--- src/rtl/rv32_pkg.sv ---
// Shared RV32 load/store definitions: funct3 encodings, trap cause codes
// and the LSU state type.
package rv32_pkg;

    // funct3 size/sign encodings for loads (stores use the first three)
    localparam logic [2:0] F3_B  = 3'b000;
    localparam logic [2:0] F3_H  = 3'b001;
    localparam logic [2:0] F3_W  = 3'b010;
    localparam logic [2:0] F3_BU = 3'b100;
    localparam logic [2:0] F3_HU = 3'b101;

    // mcause exception codes raised by the LSU
    localparam logic [3:0] CAUSE_ILLEGAL     = 4'd2;
    localparam logic [3:0] CAUSE_LD_MISALIGN = 4'd4;
    localparam logic [3:0] CAUSE_LD_FAULT    = 4'd5;
    localparam logic [3:0] CAUSE_ST_MISALIGN = 4'd6;
    localparam logic [3:0] CAUSE_ST_FAULT    = 4'd7;

    typedef enum logic [1:0] {
        LSU_IDLE,
        LSU_BUSY,
        LSU_RESP,
        LSU_EXC
    } lsu_state_e;

endpackage

--- src/rtl/mem_lsu_if.sv ---
// Single-outstanding req/ready data-memory bus between the LSU and memory.
interface mem_lsu_if;

    logic        req;
    logic        we;
    logic [31:0] addr;
    logic [3:0]  be;
    logic [31:0] wdata;
    logic        ready;
    logic [31:0] rdata;

    modport master (
        output req, we, addr, be, wdata,
        input  ready, rdata
    );

    modport slave (
        input  req, we, addr, be, wdata,
        output ready, rdata
    );

endinterface

--- src/rtl/lsu_align.sv ---
// Combinational lane logic: byte enables and replicated store data for a
// request, alignment/funct3 legality check, and lane select plus
// sign/zero extension of returned load words.
module lsu_align
    import rv32_pkg::*;
(
    input  logic        is_store,
    input  logic [2:0]  req_funct3,
    input  logic [1:0]  req_off,
    input  logic [31:0] store_data,
    output logic [3:0]  be,
    output logic [31:0] wdata,
    output logic        fault,
    output logic [3:0]  cause,
    input  logic [2:0]  rsp_funct3,
    input  logic [1:0]  rsp_off,
    input  logic [31:0] rdata,
    output logic [31:0] load_ext
);

    // Request side: lanes, store replication and fault classification
    always_comb begin
        be    = '0;
        wdata = '0;
        fault = 1'b0;
        cause = '0;
        if (is_store) begin
            case (req_funct3)
                F3_B: begin
                    be    = 4'b0001 << req_off;
                    wdata = {4{store_data[7:0]}};
                end
                F3_H: begin
                    if (req_off[0]) begin
                        fault = 1'b1;
                        cause = CAUSE_ST_MISALIGN;
                    end else begin
                        be    = 4'b0011 << {req_off[1], 1'b0};
                        wdata = {2{store_data[15:0]}};
                    end
                end
                F3_W: begin
                    if (req_off != 2'b00) begin
                        fault = 1'b1;
                        cause = CAUSE_ST_MISALIGN;
                    end else begin
                        be    = 4'hF;
                        wdata = store_data;
                    end
                end
                default: begin
                    fault = 1'b1;
                    cause = CAUSE_ILLEGAL;
                end
            endcase
        end else begin
            case (req_funct3)
                F3_B, F3_BU: be = 4'b0001 << req_off;
                F3_H, F3_HU: begin
                    if (req_off[0]) begin
                        fault = 1'b1;
                        cause = CAUSE_LD_MISALIGN;
                    end else begin
                        be = 4'b0011 << {req_off[1], 1'b0};
                    end
                end
                F3_W: begin
                    if (req_off != 2'b00) begin
                        fault = 1'b1;
                        cause = CAUSE_LD_MISALIGN;
                    end else begin
                        be = 4'hF;
                    end
                end
                default: begin
                    fault = 1'b1;
                    cause = CAUSE_ILLEGAL;
                end
            endcase
        end
    end

    logic [7:0]  lane_b;
    logic [15:0] lane_h;

    // Response side: pick the addressed lane and extend to 32 bits
    always_comb begin
        lane_b   = '0;
        lane_h   = '0;
        load_ext = rdata;
        case (rsp_off)
            2'd0:    lane_b = rdata[7:0];
            2'd1:    lane_b = rdata[15:8];
            2'd2:    lane_b = rdata[23:16];
            default: lane_b = rdata[31:24];
        endcase
        lane_h = rsp_off[1] ? rdata[31:16] : rdata[15:0];
        case (rsp_funct3)
            F3_B:    load_ext = {{24{lane_b[7]}}, lane_b};
            F3_BU:   load_ext = {24'h0, lane_b};
            F3_H:    load_ext = {{16{lane_h[15]}}, lane_h};
            F3_HU:   load_ext = {16'h0, lane_h};
            default: load_ext = rdata;
        endcase
    end

endmodule

--- src/rtl/mem_lsu.sv ---
// MEM-stage load/store unit: issues one data-memory transfer at a time,
// stalls the pipeline while it is in flight, returns extended load data
// and raises misalign/illegal/timeout traps towards the CSR unit.
module mem_lsu
    import rv32_pkg::*;
#(
    parameter int unsigned TIMEOUT = 16
) (
    input  logic        clk,
    input  logic        rst,
    input  logic        mem_read,
    input  logic        mem_write,
    input  logic [2:0]  funct3,
    input  logic [31:0] addr,
    input  logic [31:0] store_data,
    input  logic [31:0] pc,
    input  logic        lsu_flush,
    mem_lsu_if.master   dmem,
    output logic [31:0] load_data,
    output logic        load_valid,
    output logic        lsu_stall,
    output logic [3:0]  cause_out,
    output logic        cause_set,
    output logic        mepc_set,
    output logic [29:0] exc_addr
);

    localparam int unsigned CNT_W = $clog2(TIMEOUT + 1);
    localparam logic [CNT_W-1:0] CNT_LAST = CNT_W'(TIMEOUT - 1);

    lsu_state_e       state, state_next;
    logic [CNT_W-1:0] cnt;
    logic [2:0]       f3_q;
    logic [1:0]       off_q;
    logic             flushed_q;

    logic             op_presented;
    logic [3:0]       req_be;
    logic [31:0]      req_wdata;
    logic             req_fault;
    logic [3:0]       req_cause;
    logic [31:0]      load_ext;

    // pc is word-aligned for trap reporting; its low bits carry no information
    logic unused_pc_lsb;
    assign unused_pc_lsb = &{1'b0, pc[1:0]};

    assign op_presented = (mem_read | mem_write) && !lsu_flush;

    lsu_align u_align (
        .is_store   (mem_write),
        .req_funct3 (funct3),
        .req_off    (addr[1:0]),
        .store_data (store_data),
        .be         (req_be),
        .wdata      (req_wdata),
        .fault      (req_fault),
        .cause      (req_cause),
        .rsp_funct3 (f3_q),
        .rsp_off    (off_q),
        .rdata      (dmem.rdata),
        .load_ext   (load_ext)
    );

    // State register
    always_ff @(posedge clk) begin
        if (rst) state <= LSU_IDLE;
        else     state <= state_next;
    end

    // Next-state decode plus combinational stall and one-cycle pulses
    always_comb begin
        state_next = state;
        lsu_stall  = 1'b0;
        load_valid = 1'b0;
        cause_set  = 1'b0;
        mepc_set   = 1'b0;
        case (state)
            LSU_IDLE: begin
                if (op_presented) begin
                    lsu_stall  = 1'b1;
                    state_next = req_fault ? LSU_EXC : LSU_BUSY;
                end
            end
            LSU_BUSY: begin
                lsu_stall = 1'b1;
                if (dmem.ready) begin
                    state_next = LSU_RESP;
                end else if (cnt == CNT_LAST) begin
                    // a killed op that times out is dropped silently
                    state_next = (flushed_q || lsu_flush) ? LSU_IDLE : LSU_EXC;
                end
            end
            LSU_RESP: begin
                load_valid = !dmem.we && !flushed_q && !lsu_flush;
                state_next = LSU_IDLE;
            end
            LSU_EXC: begin
                cause_set  = !lsu_flush;
                mepc_set   = !lsu_flush;
                state_next = LSU_IDLE;
            end
            default: state_next = LSU_IDLE;
        endcase
    end

    // Bus outputs, response data, trap info and the timeout counter
    always_ff @(posedge clk) begin
        if (rst) begin
            dmem.req   <= 1'b0;
            dmem.we    <= 1'b0;
            dmem.addr  <= '0;
            dmem.be    <= '0;
            dmem.wdata <= '0;
            load_data  <= '0;
            cause_out  <= '0;
            exc_addr   <= '0;
            cnt        <= '0;
            f3_q       <= '0;
            off_q      <= '0;
            flushed_q  <= 1'b0;
        end else begin
            case (state)
                LSU_IDLE: begin
                    if (op_presented) begin
                        exc_addr  <= pc[31:2];
                        flushed_q <= 1'b0;
                        cnt       <= '0;
                        if (req_fault) begin
                            cause_out <= req_cause;
                        end else begin
                            dmem.req   <= 1'b1;
                            dmem.we    <= mem_write;
                            dmem.addr  <= {addr[31:2], 2'b00};
                            dmem.be    <= req_be;
                            dmem.wdata <= req_wdata;
                            f3_q       <= funct3;
                            off_q      <= addr[1:0];
                        end
                    end
                end
                LSU_BUSY: begin
                    if (lsu_flush) flushed_q <= 1'b1;
                    if (dmem.ready) begin
                        dmem.req  <= 1'b0;
                        load_data <= load_ext;
                        cnt       <= '0;
                    end else if (cnt == CNT_LAST) begin
                        dmem.req  <= 1'b0;
                        cause_out <= dmem.we ? CAUSE_ST_FAULT : CAUSE_LD_FAULT;
                        cnt       <= '0;
                    end else begin
                        cnt <= cnt + CNT_W'(1);
                    end
                end
                default: ;
            endcase
        end
    end

endmodule

--- src/flat_wrapper.sv ---
// flat-port wrapper written by rule: the top's interface ports become plain ports
module mem_lsu_flat import rv32_pkg::*;
#(
    parameter int unsigned TIMEOUT = 16
)
  (clk, rst, mem_read, mem_write, funct3, addr, store_data, pc, lsu_flush, load_data, load_valid, lsu_stall, cause_out, cause_set, mepc_set, exc_addr, dmem_req, dmem_we, dmem_addr, dmem_be, dmem_wdata, dmem_ready, dmem_rdata);
  mem_lsu_if dmem_i ();
  input  logic clk;
  input  logic rst;
  input  logic mem_read;
  input  logic mem_write;
  input  logic [2:0] funct3;
  input  logic [31:0] addr;
  input  logic [31:0] store_data;
  input  logic [31:0] pc;
  input  logic lsu_flush;
  output logic [31:0] load_data;
  output logic load_valid;
  output logic lsu_stall;
  output logic [3:0] cause_out;
  output logic cause_set;
  output logic mepc_set;
  output logic [29:0] exc_addr;
  output wire logic [$bits(dmem_i.req)-1:0] dmem_req;
  output wire logic [$bits(dmem_i.we)-1:0] dmem_we;
  output wire logic [$bits(dmem_i.addr)-1:0] dmem_addr;
  output wire logic [$bits(dmem_i.be)-1:0] dmem_be;
  output wire logic [$bits(dmem_i.wdata)-1:0] dmem_wdata;
  input wire logic [$bits(dmem_i.ready)-1:0] dmem_ready;
  input wire logic [$bits(dmem_i.rdata)-1:0] dmem_rdata;
  assign dmem_req = dmem_i.req;
  assign dmem_we = dmem_i.we;
  assign dmem_addr = dmem_i.addr;
  assign dmem_be = dmem_i.be;
  assign dmem_wdata = dmem_i.wdata;
  assign dmem_i.ready = dmem_ready;
  assign dmem_i.rdata = dmem_rdata;
  mem_lsu #(.TIMEOUT(TIMEOUT)) u_core (.clk(clk), .rst(rst), .mem_read(mem_read), .mem_write(mem_write), .funct3(funct3), .addr(addr), .store_data(store_data), .pc(pc), .lsu_flush(lsu_flush), .dmem(dmem_i), .load_data(load_data), .load_valid(load_valid), .lsu_stall(lsu_stall), .cause_out(cause_out), .cause_set(cause_set), .mepc_set(mepc_set), .exc_addr(exc_addr));
endmodule
--- config.mk ---
export PLATFORM = asap7
export DESIGN_NAME = mem_lsu_flat
export DESIGN_NICKNAME = d
export VERILOG_FILES = /design/src/rtl/rv32_pkg.sv /design/src/rtl/mem_lsu_if.sv /design/src/rtl/lsu_align.sv /design/src/rtl/mem_lsu.sv /design/src/flat_wrapper.sv
export SDC_FILE = /design/constraint.sdc
export NUM_CORES = 1
export LEC_CHECK = 0
export ABC_AREA = 1
export BUFFER_PORTS_ARGS = -buffer_cell BUFx2_ASAP7_75t_R
export CAP_MARGIN = 20
export CORE_MARGIN = 0.75
export CORE_UTILIZATION = 50
export CORNER = TC
export CTS_BUF_LIST = BUFx8_ASAP7_75t_R
export CTS_CLUSTER_DIAMETER = 8
export DETAILED_ROUTE_END_ITERATION = 8
export PLACE_DENSITY = 0.74
export SKIP_LAST_GASP = 1
export SLEW_MARGIN = 5
export SYNTH_ARGS = -nofsm -noshare
export SYNTH_HDL_FRONTEND = slang
export SYNTH_SLANG_ARGS = --single-unit
--- constraint.sdc ---
# times in ps, capacitances in fF
create_clock -name clk -period 630 [get_ports clk]
set_input_delay 0 -clock clk [delete_from_list [all_inputs] [get_ports clk]]
set_output_delay 0 -clock clk [all_outputs]
set_load 10 [all_outputs]
# == Word level (Yosys, flattened, before mapping) ==
# Index checks and enable logic that the tools add are counted.
# totals
mem_bits_rw,0
out_inout_bits,140
mem_bits_ro,0
in_bits,137
elab_cells,114
mem_count,0
latch_bits,0
ff_bits,147
# op_classes
n_reduce_logical,24
n_mux,52
shift,2
n_eq_ne,20
mul,0
n_lt_le_gt_ge,0
addsub,1
div,0
bitwise_logic,2
# ops
operator,count
32-bit case mux with 4 select lines,1
32-bit two-way mux,3
32-bit case mux with 3 select lines,1
4-bit two-way mux,8
4-bit case mux with 3 select lines,2
8-bit case mux with 3 select lines,1
3-bit case mux with 3 select lines,2
16-bit two-way mux,1
5-bit two-way mux,3
3-bit equality test (second input constant),4
1-bit two-way mux,12
2-bit two-way mux,6
3-bit two-way mux,4
5-bit case mux with 2 select lines,1
4-bit case mux with 2 select lines,1
2-bit AND reduction,4
2-bit equality test (second input constant),3
3-bit by 1-bit equality test with 1-bit output (second input constant),2
3-bit zero test,2
2-bit by 1-bit inequality test with 1-bit output (second input constant),3
2-bit inequality test (second input constant),3
1-bit case mux with 2 select lines,3
1-bit case mux with 3 select lines,2
2-bit case mux with 3 select lines,1
other kinds (18),28

# == Longest topological paths before layout ==
# Gate-level depths: netlist (run 1).
# depth
depth_word,7
depth_mapped,11
ltp_nobuf,9

# == Cells and area by module ==
# A second synthesis (run 1) with hierarchy kept.
# hier_totals
cells_unflattened,987
area_unflattened_um2,121.860
# modules_own_cells
mod,seq_area_each_um2,area_per_inst_um2,instances,cells_each
mem_lsu,42.865,90.017,1,683
lsu_align,0.000,31.843,1,304

# == Worst setup path before layout (run 1) ==
# OpenSTA, ideal clock, no wires.
# synth_timing
kind,register to register
startpoint,reg u_core.state[0]
endpoint,"reg, netlist name u_core.dmem.wdata[16]"
n_path_buf,2
arrival_time_ps,272.3
synth_period_minus_slack_ps,293.8
stages_incl_launch_ff,9
slack_ps,336.2
t_required_ps,608.5
setup_ps,21.5
cell_sequence,DFFHQNx1 -> AND2x2 -> INVx1 -> NOR2x1 -> NAND2x2 -> BUFx12f -> BUFx6f -> NAND2x1 -> AOI21x1
# synth_via
elab_chain_cells,2
# synth_lines
element,line_no,rtl
from (decl),mem_lsu.sv:31,"lsu_state_e state, state_next;"
from (signal assigned),mem_lsu.sv:68,else state <= state_next;
2-bit zero test,mem_lsu.sv:123,case (state)
3-bit AND reduction (no source line),-,
# Every way passes these cells.
# A chain may end at the register's enable or synchronous reset.

# == Worst setup path after layout (run 1) ==
# layout_timing
startpoint,reg u_core.state[1]
endpoint,reg u_core.load_data[15]
# layout_via
elab_chain_cells,2
# layout_lines
element,line_no,rtl
2-bit by 1-bit equality test with 1-bit output,mem_lsu.sv:123,
2-bit AND reduction (no source line),-,
to (signal assigned),mem_lsu.sv:146,load_data <= load_ext;
to (decl),mem_lsu.sv:19,"output logic [31:0] load_data,"
# Every way passes these cells.

==> results summary, run 1 <==
The worst hold path begins at store_data[25]. For this run, the detailed router's first-pass iteration total came to 3. The minimum period implied by the final worst setup slack is 426 ps.

The final count of hold timing violations is 0. For this run, the number of Yosys warnings is 1. Setup violations remaining at the end of the flow were counted as 0. The post-route setup TNS came out at 0 ps. The number of gates resized after cts came out at 0. The initial cell density of the core is 50.3%. The final critical-path share of the clock period came out at 67.6%. The die is 17.0 µm tall. At the worst endpoint, the required time is 678 ps. The worst setup path is launched from a register.

The tool flagged a number of max-cap violations equal to 0. The relative slew slack is 32.5%. The total instance count after detailed placement came out at 1,318. The worst register-to-register path begins at u_core.state[1]. The fraction of layout cells with a size suffix above 1 came out at 50.1%. The sum of overflow across all layers after global routing is 0. The number of hold-repair buffers added at the cts stage is 271. In this run the remaining antenna-violating nets after routing total 0.

The H-tree was split into 4 levels. The total setup buffers inserted after CTS is 0. The horizontal die dimension came out at 17.0 µm. After filler insertion, the fill cell instance count of the layout stands at 1,200. The part of the Yosys area used for sequential elements is 35.6%. The finished cells cover 165 µm². The count of boundary I/O pins came out at 277. The die footprint came out at 288 µm². The most common cell in the synthesized netlist is INVx1.

The count of different cell masters after synthesis is 34. The placed wire-length estimate came out at 1830 µm. The last weighted congestion value of the routability-driven placer came out at 0.551. Data on the critical path arrives at its endpoint at 474 ps. The biggest fanout along the worst timing path is 55. The share of flip-flops with an asynchronous set or reset came out at 0%. The layer flagged by global routing as most heavily used is M2. After detailed routing, the number of vias per cell comes to 6.34. Wire segments on M3 add up to 1410 µm in the final route. The number of sinks handled by clock tree synthesis is 146. The mean instance size in the synthesized netlist is 0.121 µm².

The placed instance area came out at 137 µm². The final-stage net count is 1,680. In the synthesized netlist the dominant register cell turns out to be DFFHQNx1. After synthesis, the largest area contributor takes up 35.6% of total cell area. The library cell with the largest summed area after synthesis is DFFHQNx1. The root buffer cell chosen for the clock tree is BUFx8. Entering global routing, the biggest net connects 90 pins. The area of the placeable core is 238 µm². The clock slew seen by the registers of the worst setup and hold paths came out at 20 ps. Setup repair after global routing left no endpoint under its margin. The total power per unit cell area is 5510 mW/mm². The M2 capacity usage during global routing came out at 28.0%.

The routed length per instance is 1.75 µm. TritonCTS built the clock tree. The number of global-route vias before repair is 10,100.

In this run the worst hold path is classified as input pin to register. The category of the most critical setup path is register to register. In this run the worst setup path begins at u_core.state[1]. The worst slack at placement is 221 ps. The first-pass GRT wire length came out at 4610 µm. The finished layout holds 1,670 standard cells, fillers aside. The M3 track demand over resource in global routing came out at 24.2%. The area overhead of the layout relative to synthesis came out at 38.2%. The worst clock skew came out at 6.22 ps. STA classifies the critical path endpoint as a register. The minimum setup slack among reg-to-reg paths is 204 ps. Once routing completed, OpenROAD measured the worst setup slack at 204 ps. The via count is 10,600. In this run, CTS created clock tree buffers numbering 17. The share of the core filled with cells is 69.6%. The count of pins over their slew limit came out at 0. The wire length the detailed router placed on M2 came out at 1080 µm. By count the netlist is led by INVx1 (156), DFFHQNx1 (146), NAND2x1 (130). The flow ran to the end, and the final reports show no timing, DRC or antenna violations. The clock passes through at most 2 buffers. The count of input and output buffers came out at 271. The total length of routed M4 wires came out at 313 µm. The number of standard cells after synthesis is 992. The diode insertion count for antenna repair is 0. The number of placement rows came out at 57. The all-layer global routing usage is 12.2%. Summed over all cells, the static leakage comes to 0.154 µW. The largest voltage drop on the vdd net came out at 0.00232 V. In the post-synthesis netlist, the biggest area contributors are DFFHQNx1 (36%), AOI21x1 (12%), NAND2x1 (9.5%), OA21x2 (6.7%), INVx1 (5.7%). The number of DRC violations after detailed routing came out at 0. The post-synthesis instance area is 120 µm². In this run, synthesis produced a sequential element count of 146. For this run, the top clock speed supported by timing is 2.35 GHz. The later-pin clock latency in the skew report is 64 ps. In this run, the number of DRC markers left after iteration 0 of detailed routing was 141.

At the pin with the least slew margin, the transition time is 216 ps. The final wirelength came out at 2930 µm. The routing usage on M4 came out at 4.10%.
## path summary, 6_finish.rpt
path	cells past startpoint	end
setup reg to reg	7	u_core.load_data[15]
hold reg to reg	1	u_core.dmem.req
hold / removal	6	u_core.dmem.wdata[25]
setup / recovery	7	u_core.load_data[15]
## power breakdown
group,total (µW),switching (µW),internal [µW]
Sequential,329,12.3,317
Clock,236,117,118
Combinational,346,214,132
## cells by family after synthesis
kind of cell | after synthesis | share of synthesized area (%)
other | 1 | 0.0366
and+or+nand+nor | 290 | 22.4
AOI/OAI and AO/OA | 325 | 30.2
DFF | 146 | 35.6
buffers and inverters | 230 | 11.8
## cells in the final DEF (no fill, tap or decap), drive strengths merged
cell and n:
AOI22 2, AO221 6, INV 173, AO22 2
AOI21 128, OA21 78, NAND2 134, OR3 1
DFFHQN 146, NAND3 3, NOR2 65, OA211 3
BUF 619, AND3 32, NOR3 2, TIELO 3
OAI21 46, AOI211 1, AOI221 7, AND2 52
AND4 1, AO21 52
## state kept, by name, summed over array words and instances (netlist names)
name / flops
u_core.state: 2
u_core.exc_addr: 30
u_core.off_q: 2
u_core.cnt: 5
u_core.dmem.we: 1
u_core.dmem.req: 1
u_core.dmem.be: 4
u_core.dmem.addr: 30
u_core.cause_out: 3
u_core.flushed_q: 1
u_core.dmem.wdata: 32
u_core.f3_q: 3
u_core.load_data: 32
## per-stage QoR
| stage | hold WS (ps) | total power, µW |
|---|---|---|
| floorplan | 6.92 | 589 |
| global placement | 24.6 | 637 |
| detailed placement | 24.9 | 638 |
| CTS | -22.0 | 905 |
| global route | 0.302 | 935 |
| finish | 0.860 | 911 |
## cell type report
| type | count | area (µm²) | area share, % |
|---|---|---|---|
| sequential | 146 | 42.6 | 25.7 |
| tap | 114 | 3.32 | 2.01 |
| clock buffer | 20 | 3.50 | 2.12 |
| timing repair buffer | 599 | 44.4 | 26.9 |
| clock inverter | 12 | 1.21 | 0.732 |
| multi-input combinational | 615 | 62.9 | 38.1 |
| tie | 3 | 0.131 | 0.0794 |
| inverter | 161 | 7.25 | 4.38 |
## routing by layer
metal	share of wire, %	vias to the layer above
M1	-	4253
M2	37	5475
M3	48	705
M4	11	162
M5	4.3	0
M6	0	0
M7	0	-
## worst max-delay path: stages, from the launching register on
cell and delay, ps:
DFFHQNx1 60, INVx1 33, NOR2x1 40, NAND2x1 22, BUFx3 69, INVx1 75
OA211x2 68, AOI21x1 13
(Power assumes the default switching activity.)
==> run 2: changes to the inputs <==
Settings changed: ABC_AREA 1 to 0, CORE_UTILIZATION 50 to 47, PLACE_DENSITY 0.74 to 0.75.
Clock period 630 ps to 370 ps, I/O delays scaled along.
==> run 2 against run 1 <==
  * Via count down 10%
  * Sequential cell count is the same
  * Register-to-register slack got worse by 160 ps
  * Global-route usage rose by 0.35 points
  * Sequential power grew 67%
  * Count of clock-buffer cells in the layout down 3
  * Non-clock buffer count decreased by 55
  * Area after synthesis decreased by 18%
  * Hold slack about the same
  * Synthesized cell count is 24% lower
  * Clock power increased by 59%
  * Largest power group is now registers
==> results summary, run 2 <==
The detail-routed via count per cell is 6.94 (+9.4%). The count of boundary I/O pins came to 277 (unchanged). The initial cell density of the core came out at 47.7% (-2.7 points).

The number of standard cells after synthesis is 750 (-24%). The final wirelength came to 2780 µm (-5.0%). The number of failing setup endpoints in the final timing report was 0 (unchanged). The leakage power came out at 0.133 µW (-14%). The wire length the detailed router placed on M2 is 936 µm (-13%). The top cell type's share of synthesized area is 43.3% (+7.7 points). The capture instance of the worst register-to-register path is u_core.dmem.addr[16]. The internal power component came out at 876 µW (+54%). The clock slew seen by the registers of the worst setup and hold paths came to 17 ps (-3 ps). The relative slew slack was 58.6% (+26 points). The post-route setup TNS came out at 0 ps (unchanged). In this run the most critical hold path is launched from dmem_rdata[7].

The routed length per instance is 2.03 µm (+16%). By count the netlist is led by INVx1 (155), DFFHQNx1 (146), OA211x2 (78). In the layout the commonest cells are BUFx2 (530), INVx1 (155), DFFHQNx1 (146), OA211x2 (78), AO21x1 (57). The endpoint required time on the critical path came out at 421 ps (-257 ps). The path with the worst hold slack has its endpoint at u_core.load_data[7]. The worst clock skew is 3.99 ps (-2.24 ps).

The minimum setup slack among reg-to-reg paths came out at 44 ps (-161 ps). The M3 wirelength from detailed routing is 1380 µm (-2.1%). The largest registers in the layout are u_core.dmem.wdata: 32 flops, u_core.load_data: 32 flops. The most common cell after layout, fill and taps aside is BUFx2. The minimum period implied by the final worst setup slack came to 326 ps (-99.2 ps).

The share of flip-flops with an asynchronous set or reset came to 0% (unchanged). The number of cells traversed by the worst register-to-register path came out at 6 (-1). The multi-input combinational cell area came out at 43.7 µm² (-31%). The final critical-path share of the clock period came out at 88.2% (+21 points). The total instance count after detailed placement was 1,078 (-18%).

The maximum number of pins on one net before global-route repair came to 79 (-12%). The biggest fanout along the worst timing path was 24 (-56%). TritonCTS built the clock tree.

The number of hold-repair buffers added at the cts stage came out at 223 (-18%). The number of DRC violations after detailed routing is 0 (unchanged). The total length of routed M4 wires came out at 313 µm (unchanged).

The horizontal die dimension came to 16.0 µm (-5.9%). The last weighted congestion value of the routability-driven placer is 0.599 (+8.7%). The register bit total from synthesis is 146 (unchanged). The first-pass GRT wire length is 4240 µm (-8.0%). Sorting the synthesized cells by area gives the leading types as DFFHQNx1 (43%), OA211x2 (9.2%), INVx1 (6.9%), AO21x1 (5.1%), AOI221x1 (5.0%). The mean instance size in the synthesized netlist is 0.131 µm² (+8.8%).

The placed wire-length estimate came to 1740 µm (-5.0%). The worst register-to-register path begins at u_core.state[0]. The endpoint arrival time on the critical path was 377 ps (-96 ps). The fmax is 3.06 GHz (+30%).

The proportion of power drawn by the clock network is 27.3% (+1.4 points). The total setup buffers inserted after CTS is 0 (unchanged). The number of placement rows is 53 (-7.0%). The register share of total power is 40.1% (+4.0 points). The cell with the most instances after synthesis is INVx1.

The die footprint was 255 µm² (-11%). The number of global-route vias before repair is 8,764 (-13%). The number of sinks handled by clock tree synthesis came out at 146 (unchanged). The all-layer global routing usage came out at 12.5% (+0.35 points). The count of pins over their slew limit is 0 (unchanged). The area overhead of the layout relative to synthesis is 43.4%. The share of total power in combinational logic is 32.5% (-5.5 points). The count of warnings emitted by yosys was 1 (unchanged).

The die span in y came out at 16.0 µm (-5.9%). In this run the worst hold path is classified as input pin to register. The part of the Yosys area used for sequential elements came out at 43.3% (+7.7 points). The count of different cell masters after synthesis is 37 (+8.8%). Setup repair after global routing left no endpoint under its margin. The final standard cell count with taps included and fillers excluded is 1,369 (-18%).

The deepest level of the CTS H-tree came to 4 (unchanged). The number of detailed-routing iterations run before antenna repair came out at 4 (+1). The maximum root-to-sink buffer count is 2 (unchanged). The net load switching power came out at 494 µW (+44%). The clock buffer count from CTS came out at 17 (unchanged).

The via count came out at 9,504 (-10%). The final-layout fill cell count was 957 (-20%). STA classifies the critical path startpoint as a register. The final-stage net count came to 1,387 (-17%).

The area of the placeable core was 206 µm² (-13%). The category of the most critical setup path is register to register. The pin slew with the least headroom to its limit came out at 132 ps (-83.7 ps). The number of gates resized after cts came out at 0 (unchanged). The flow ran to the end, and the final reports show no timing, DRC or antenna violations.

The library cell with the largest summed area after synthesis is DFFHQNx1. The post-synthesis instance area was 98.4 µm² (-18%). The final count of hold timing violations came out at 0 (unchanged). The diode insertion count for antenna repair is 0 (unchanged). The number of routed nets with antenna violations was 0 (unchanged).

The total power per unit cell area came out at 9720 mW/mm² (+76%). The cell at the root of the clock tree is BUFx8. The most used flip-flop cell after synthesis is DFFHQNx1. The reported max-cap violation count is 0 (unchanged). The count of input and output buffers is 271 (unchanged). The iteration-0 DRC count of the detailed router came out at 295 (+110%). The number of instances on the worst hold path came out at 4 (-2). The register cell area after layout came out at 42.6 µm² (unchanged). The later-pin clock latency in the skew report came out at 63 ps (about the same). The proportion of total power due to net switching is 36.1% (-1.6 points). STA classifies the critical path endpoint as a register. The fraction of layout cells with a size suffix above 1 is 59.8% (+9.6 points).

The sum of overflow across all layers after global routing came out at 0 (unchanged). The largest voltage drop on the vdd net is 0.00347 V (+49%).
==> run 2: cell count changes after synthesis, sizes merged, moves of 34 or more <==
cell   change
OR2       +34
AO32      +40
AND2      -37
OA21      -68
AOI21    -119
NOR2      -55
OAI21     -44
NAND2    -100
OA211     +75
==> run 2: worst max path at each step <==
stage | from | end | slack [ps] | cells past startpoint
floorplan | u_core.state[0] | u_core.cnt[3] | 108 | 6
global placement | u_core.state[1] | u_core.dmem.addr[12] | 63 | 5
detailed placement | u_core.state[1] | u_core.dmem.addr[20] | 61 | 5
CTS | u_core.state[0] | u_core.dmem.addr[12] | 48 | 6
global route | u_core.state[1] | u_core.dmem.addr[16] | 30 | 6
finish | u_core.state[0] | u_core.dmem.addr[16] | 44 | 6
==> run 2: kinds of logic after synthesis <==
| family | synth area share (%) |
|---|---|
| AO/OA/AOI/OAI | 32.6 |
| buffers and inverters | 12.3 |
| flip-flops | 43.3 |
| AND/OR/NAND/NOR | 11.6 |
| XOR/XNOR | 0.163 |
| other | 0.0445 |
==> run 2: final cells by class <==
cell class	count	share of cell area, %
inverter	155	4.82
tap	106	2.19
tie	3	0.0930
clock inverter	15	1.24
sequential	146	30.2
timing repair buffer	544	28.4
clock buffer	17	2.11
multi-input combinational	383	31.0
==> run 2: worst max-delay path, stage by stage, from the launching register on <==
cell and delay, ps:
DFFHQNx1 79, NAND2x2 30, NOR3x1 39, NAND2x2 57
BUFx3 49, OA211x2 36, BUFx2 19
==> run 2: layer usage <==
layer / vias to the layer above / global-route usage, % / share of wire (%)
M7: - / 0 / 0
M6: 0 / 0 / 0
M5: 0 / 4.94 / 5.4
M4: 203 / 3.79 / 11
M3: 834 / 25.4 / 50
M2: 4852 / 27.2 / 34
M1: 3615 / - / -
==> run 2: power groups by stage <==
stage | clock [µW] | sequential [µW] | combinational, µW
2_1_floorplan | 0 | 561 | 320
3_3_place_gp | 0 | 566 | 394
3_5_place_dp | 0 | 567 | 395
4_1_cts | 377 | 550 | 435
5_1_grt | 391 | 551 | 461
6_report | 375 | 550 | 446
==> run 2: per-stage QoR <==
step / area, µm² / hold slack, ps / setup slack, ps / total power, µW / util [%]
detailed placement: 117 / 29.1 / 61.4 / 962 / 56.9
global placement: 117 / 29.0 / 62.7 / 961 / 56.9
CTS: 138 / -12.0 / 47.7 / 1360 / 67.1
floorplan: 98.5 / 6.95 / 108 / 882 / -
finish: 141 / 0.870 / 43.5 / 1370 / 68.4
global route: 141 / -0.391 / 30.4 / 1400 / 68.4
==> run 3: changes to the inputs <==
Settings changed: ABC_CLOCK_PERIOD_IN_PS from default to 330, CORE_UTILIZATION 47 to 50, PLACE_DENSITY 0.75 to 0.76.
Clock period 370 ps to 330 ps, I/O delays scaled along.
==> run 3 against run 2 <==
  * Final cell count is 1.4% lower
  * Maximum frequency increased by 4.4%
  * First-iteration DRC count grew 7.5%
==> results summary, run 3 (synthesized netlist as in run 2, its figures left out) <==
The flow ran to the end, and the final reports show no timing, DRC or antenna violations. The post-route setup TNS is 0 ps (unchanged). The number of failing setup endpoints in the final timing report is 0 (unchanged). The area overhead of the layout relative to synthesis is 41.9%. The launching element type of the critical path is a register. The fraction of layout cells with a size suffix above 1 is 59.2% (-0.56 points). The proportion of power drawn by the clock network was 26.9% (-0.4 points).

The first-pass GRT wire length is 4200 µm (-0.94%). The pin slew with the least headroom to its limit is 173 ps (+40.6 ps). CTS placed an instance of BUFx8 at the clock tree root.

The clock slew seen by the registers of the worst setup and hold paths is 16 ps (about the same). The die span in y is 15.5 µm (-2.8%). The number of gates resized after cts came out at 0 (unchanged).

The final-stage net count came out at 1,373 (-1.0%). The internal power component is 988 µW (+13%). The placed wire-length estimate came out at 1710 µm (-1.9%).

In the layout the commonest cells are BUFx2 (514), INVx1 (156), DFFHQNx1 (146), OA211x2 (78), AO21x1 (57). The total power per unit cell area is 10,900 mW/mm² (+13%). The startpoint identified for the worst register-to-register timing path is u_core.state[1]. The startpoint identified for the worst hold timing path is dmem_rdata[24].

The count of pins over their slew limit came out at 0 (unchanged). The category of cells accounting for the largest share of critical-path delay is compound AO/OA/AOI/OAI gates. The number of instances on the worst hold path came out at 5 (+1).

The count of input and output buffers came out at 271 (unchanged). The number of placement rows came to 51 (-3.8%). The iteration-0 DRC count of the detailed router is 317 (+7.5%). The minimum period implied by the final worst setup slack came out at 313 ps (-13.8 ps). The later-pin clock latency in the skew report is 62 ps (about the same). The maximum root-to-sink buffer count was 2 (unchanged).

The initial cell density of the core was 51.1% (+3.4 points). The register share of total power came out at 40.3% (+0.2 points). The signal on the critical path passes through NAND2x2 -> NOR3x1 -> BUFx6f -> AO21x1 -> OA211x2. The M3 wirelength from detailed routing is 1320 µm (-4.4%).

The number of hold-repair buffers added at the cts stage is 222 (-0.45%). The combined buffer and inverter count along the critical path came out at 1 (-1). The maximum number of pins on one net before global-route repair came out at 106 (+34%). The final-layout fill cell count came out at 862 (-9.9%). The share of total power in combinational logic was 32.8% (+0.3 points). STA classifies the critical path endpoint as a register. The minimum setup slack among reg-to-reg paths is 17 ps (-26 ps). The deepest level of the CTS H-tree came out at 4 (unchanged). The net load switching power came to 540 µW (+9.2%). The reported max-cap violation count came out at 0 (unchanged). The endpoint arrival time on the critical path is 367 ps (-10 ps). The number of detailed-routing iterations run before antenna repair came out at 4 (unchanged). The path class of the tightest hold or removal check is input pin to register.

The all-layer global routing usage came out at 13.2% (+0.69 points). The number of DRC violations after detailed routing came out at 0 (unchanged). The path with the worst hold slack has its endpoint at u_core.load_data[24]. The wire length the detailed router placed on M2 came out at 940 µm (+0.43%). The detail-routed via count per cell is 6.94 (about the same). The final count of hold timing violations was 0 (unchanged). The endpoint required time on the critical path is 385 ps (-36 ps). The final cell area excluding filler cells was 140 µm² (-1.0%). The count of boundary I/O pins is 277 (unchanged). Setup repair after global routing left no endpoint under its margin. Leaving out fill and tap cells, the most frequent cell in the layout is BUFx2. In this run the critical register-to-register path is captured at u_core.dmem.addr[31]. The multi-input combinational cell area came to 43.7 µm² (unchanged). The largest registers in the layout are u_core.dmem.wdata: 32 flops, u_core.load_data: 32 flops. The total setup buffers inserted after CTS is 0 (unchanged). The relative slew slack came to 45.9% (-13 points).

The number of global-route vias before repair is 8,668 (-1.1%). The biggest fanout along the worst timing path is 70 (+190%). The maximum cell stage delay along the critical path is 77 ps (-2 ps).

Among all stages on the critical path, the largest delay is contributed by DFFHQNx1. The number of routed nets with antenna violations came out at 0 (unchanged). The diode insertion count for antenna repair is 0 (unchanged).

The fmax is 3.20 GHz (+4.4%). The category of the most critical setup path is register to register. The area of the placeable core is 193 µm² (-6.7%).

The number of cells traversed by the worst register-to-register path was 5 (-1). The routed length per instance was 2.05 µm (+0.82%). The final wirelength is 2760 µm (-0.58%). The placed instance area is 118 µm² (+0.20%). The final critical-path share of the clock period came out at 94.8% (+6.5 points). The register cell area after layout came out at 42.6 µm² (unchanged). The clock buffer count from CTS came out at 17 (unchanged). TritonCTS built the clock tree.

The largest voltage drop on the vdd net was 0.00390 V (+12%). The highest layer touched by signal routing is M7. The sum of overflow across all layers after global routing came out at 0 (unchanged). The number of sinks handled by clock tree synthesis came to 146 (unchanged). The last weighted congestion value of the routability-driven placer is 0.623 (+4.0%). The total length of routed M4 wires was 315 µm (+0.64%). The worst clock skew came out at 3.53 ps (-0.456 ps). The via count is 9,375 (-1.4%). The die footprint is 241 µm² (-5.4%).

The horizontal die dimension came to 15.5 µm (-2.8%). The leakage power was 0.132 µW (-0.62%). The proportion of total power due to net switching came out at 35.3% (-0.73 points).
## run 3: cell count changes in the layout (fill, tap and decap cells not counted), sizes merged
cell,before,now
BUF,561,548
CKINVDC,2,0
## run 3: metal layers
| metal | vias up | global-route usage (%) |
|---|---|---|
| M3 | 813 | 26.1 |
| M2 | 4750 | 29.4 |
| M6 | 2 | 0 |
| M4 | 222 | 3.67 |
| M7 | - | 0.164 |
| M5 | 2 | 5.60 |
| M1 | 3586 | - |
## run 3: per-stage QoR
step / total power [µW] / worst slack (ps) / hold slack [ps] / cells / util (%)
floorplan: 988 / 68.0 / 6.95 / 752 / -
global placement: 1080 / 47.2 / 28.8 / 1076 / 61.1
detailed placement: 1080 / 46.8 / 29.3 / 1076 / 61.1
CTS: 1520 / 33.6 / -10.9 / 1329 / 71.7
global route: 1560 / 17.1 / 0.149 / 1350 / 72.5
finish: 1530 / 17.3 / 1.94 / 1350 / 72.5
## run 3: final cells by class
cell class              instances  area share (%)
clock buffers                  18            2.26
inverters                     155            4.87
flip-flops and latches        146            30.5
multi-input cells             383            31.3
tie cells                       3          0.0940
clock inverters                13           0.783
well taps                     102            2.13
repair buffers                530            28.1
## run 3: worst max path at each step
stage,startpoint,end,slack (ps),cells after the start
CTS,u_core.state[1],u_core.dmem.wdata[7],34,5
global route,u_core.state[1],u_core.dmem.addr[27],17,5
finish,u_core.state[1],u_core.dmem.addr[31],17,5
detailed placement,u_core.state[1],u_core.cnt[4],47,6
global placement,u_core.state[1],u_core.cnt[4],47,6
floorplan,u_core.state[0],u_core.cnt[3],68,6
## run 3: worst reg2reg max path: cells and delay by family (launching register included)
| family | cells | stage delay [ps] |
|---|---|---|
| compound gates | 2 | 127 |
| simple gates | 2 | 66 |
| buf+inv | 1 | 36 |
| flops | 1 | 77 |
## run 3: power groups by stage
| stage | logic (µW) | clock network [µW] | registers, µW |
|---|---|---|---|
| finish | 501 | 411 | 616 |
| global route | 517 | 430 | 617 |
| CTS | 491 | 415 | 616 |
| detailed placement | 446 | 0 | 634 |
| global placement | 445 | 0 | 633 |
| floorplan | 359 | 0 | 629 |
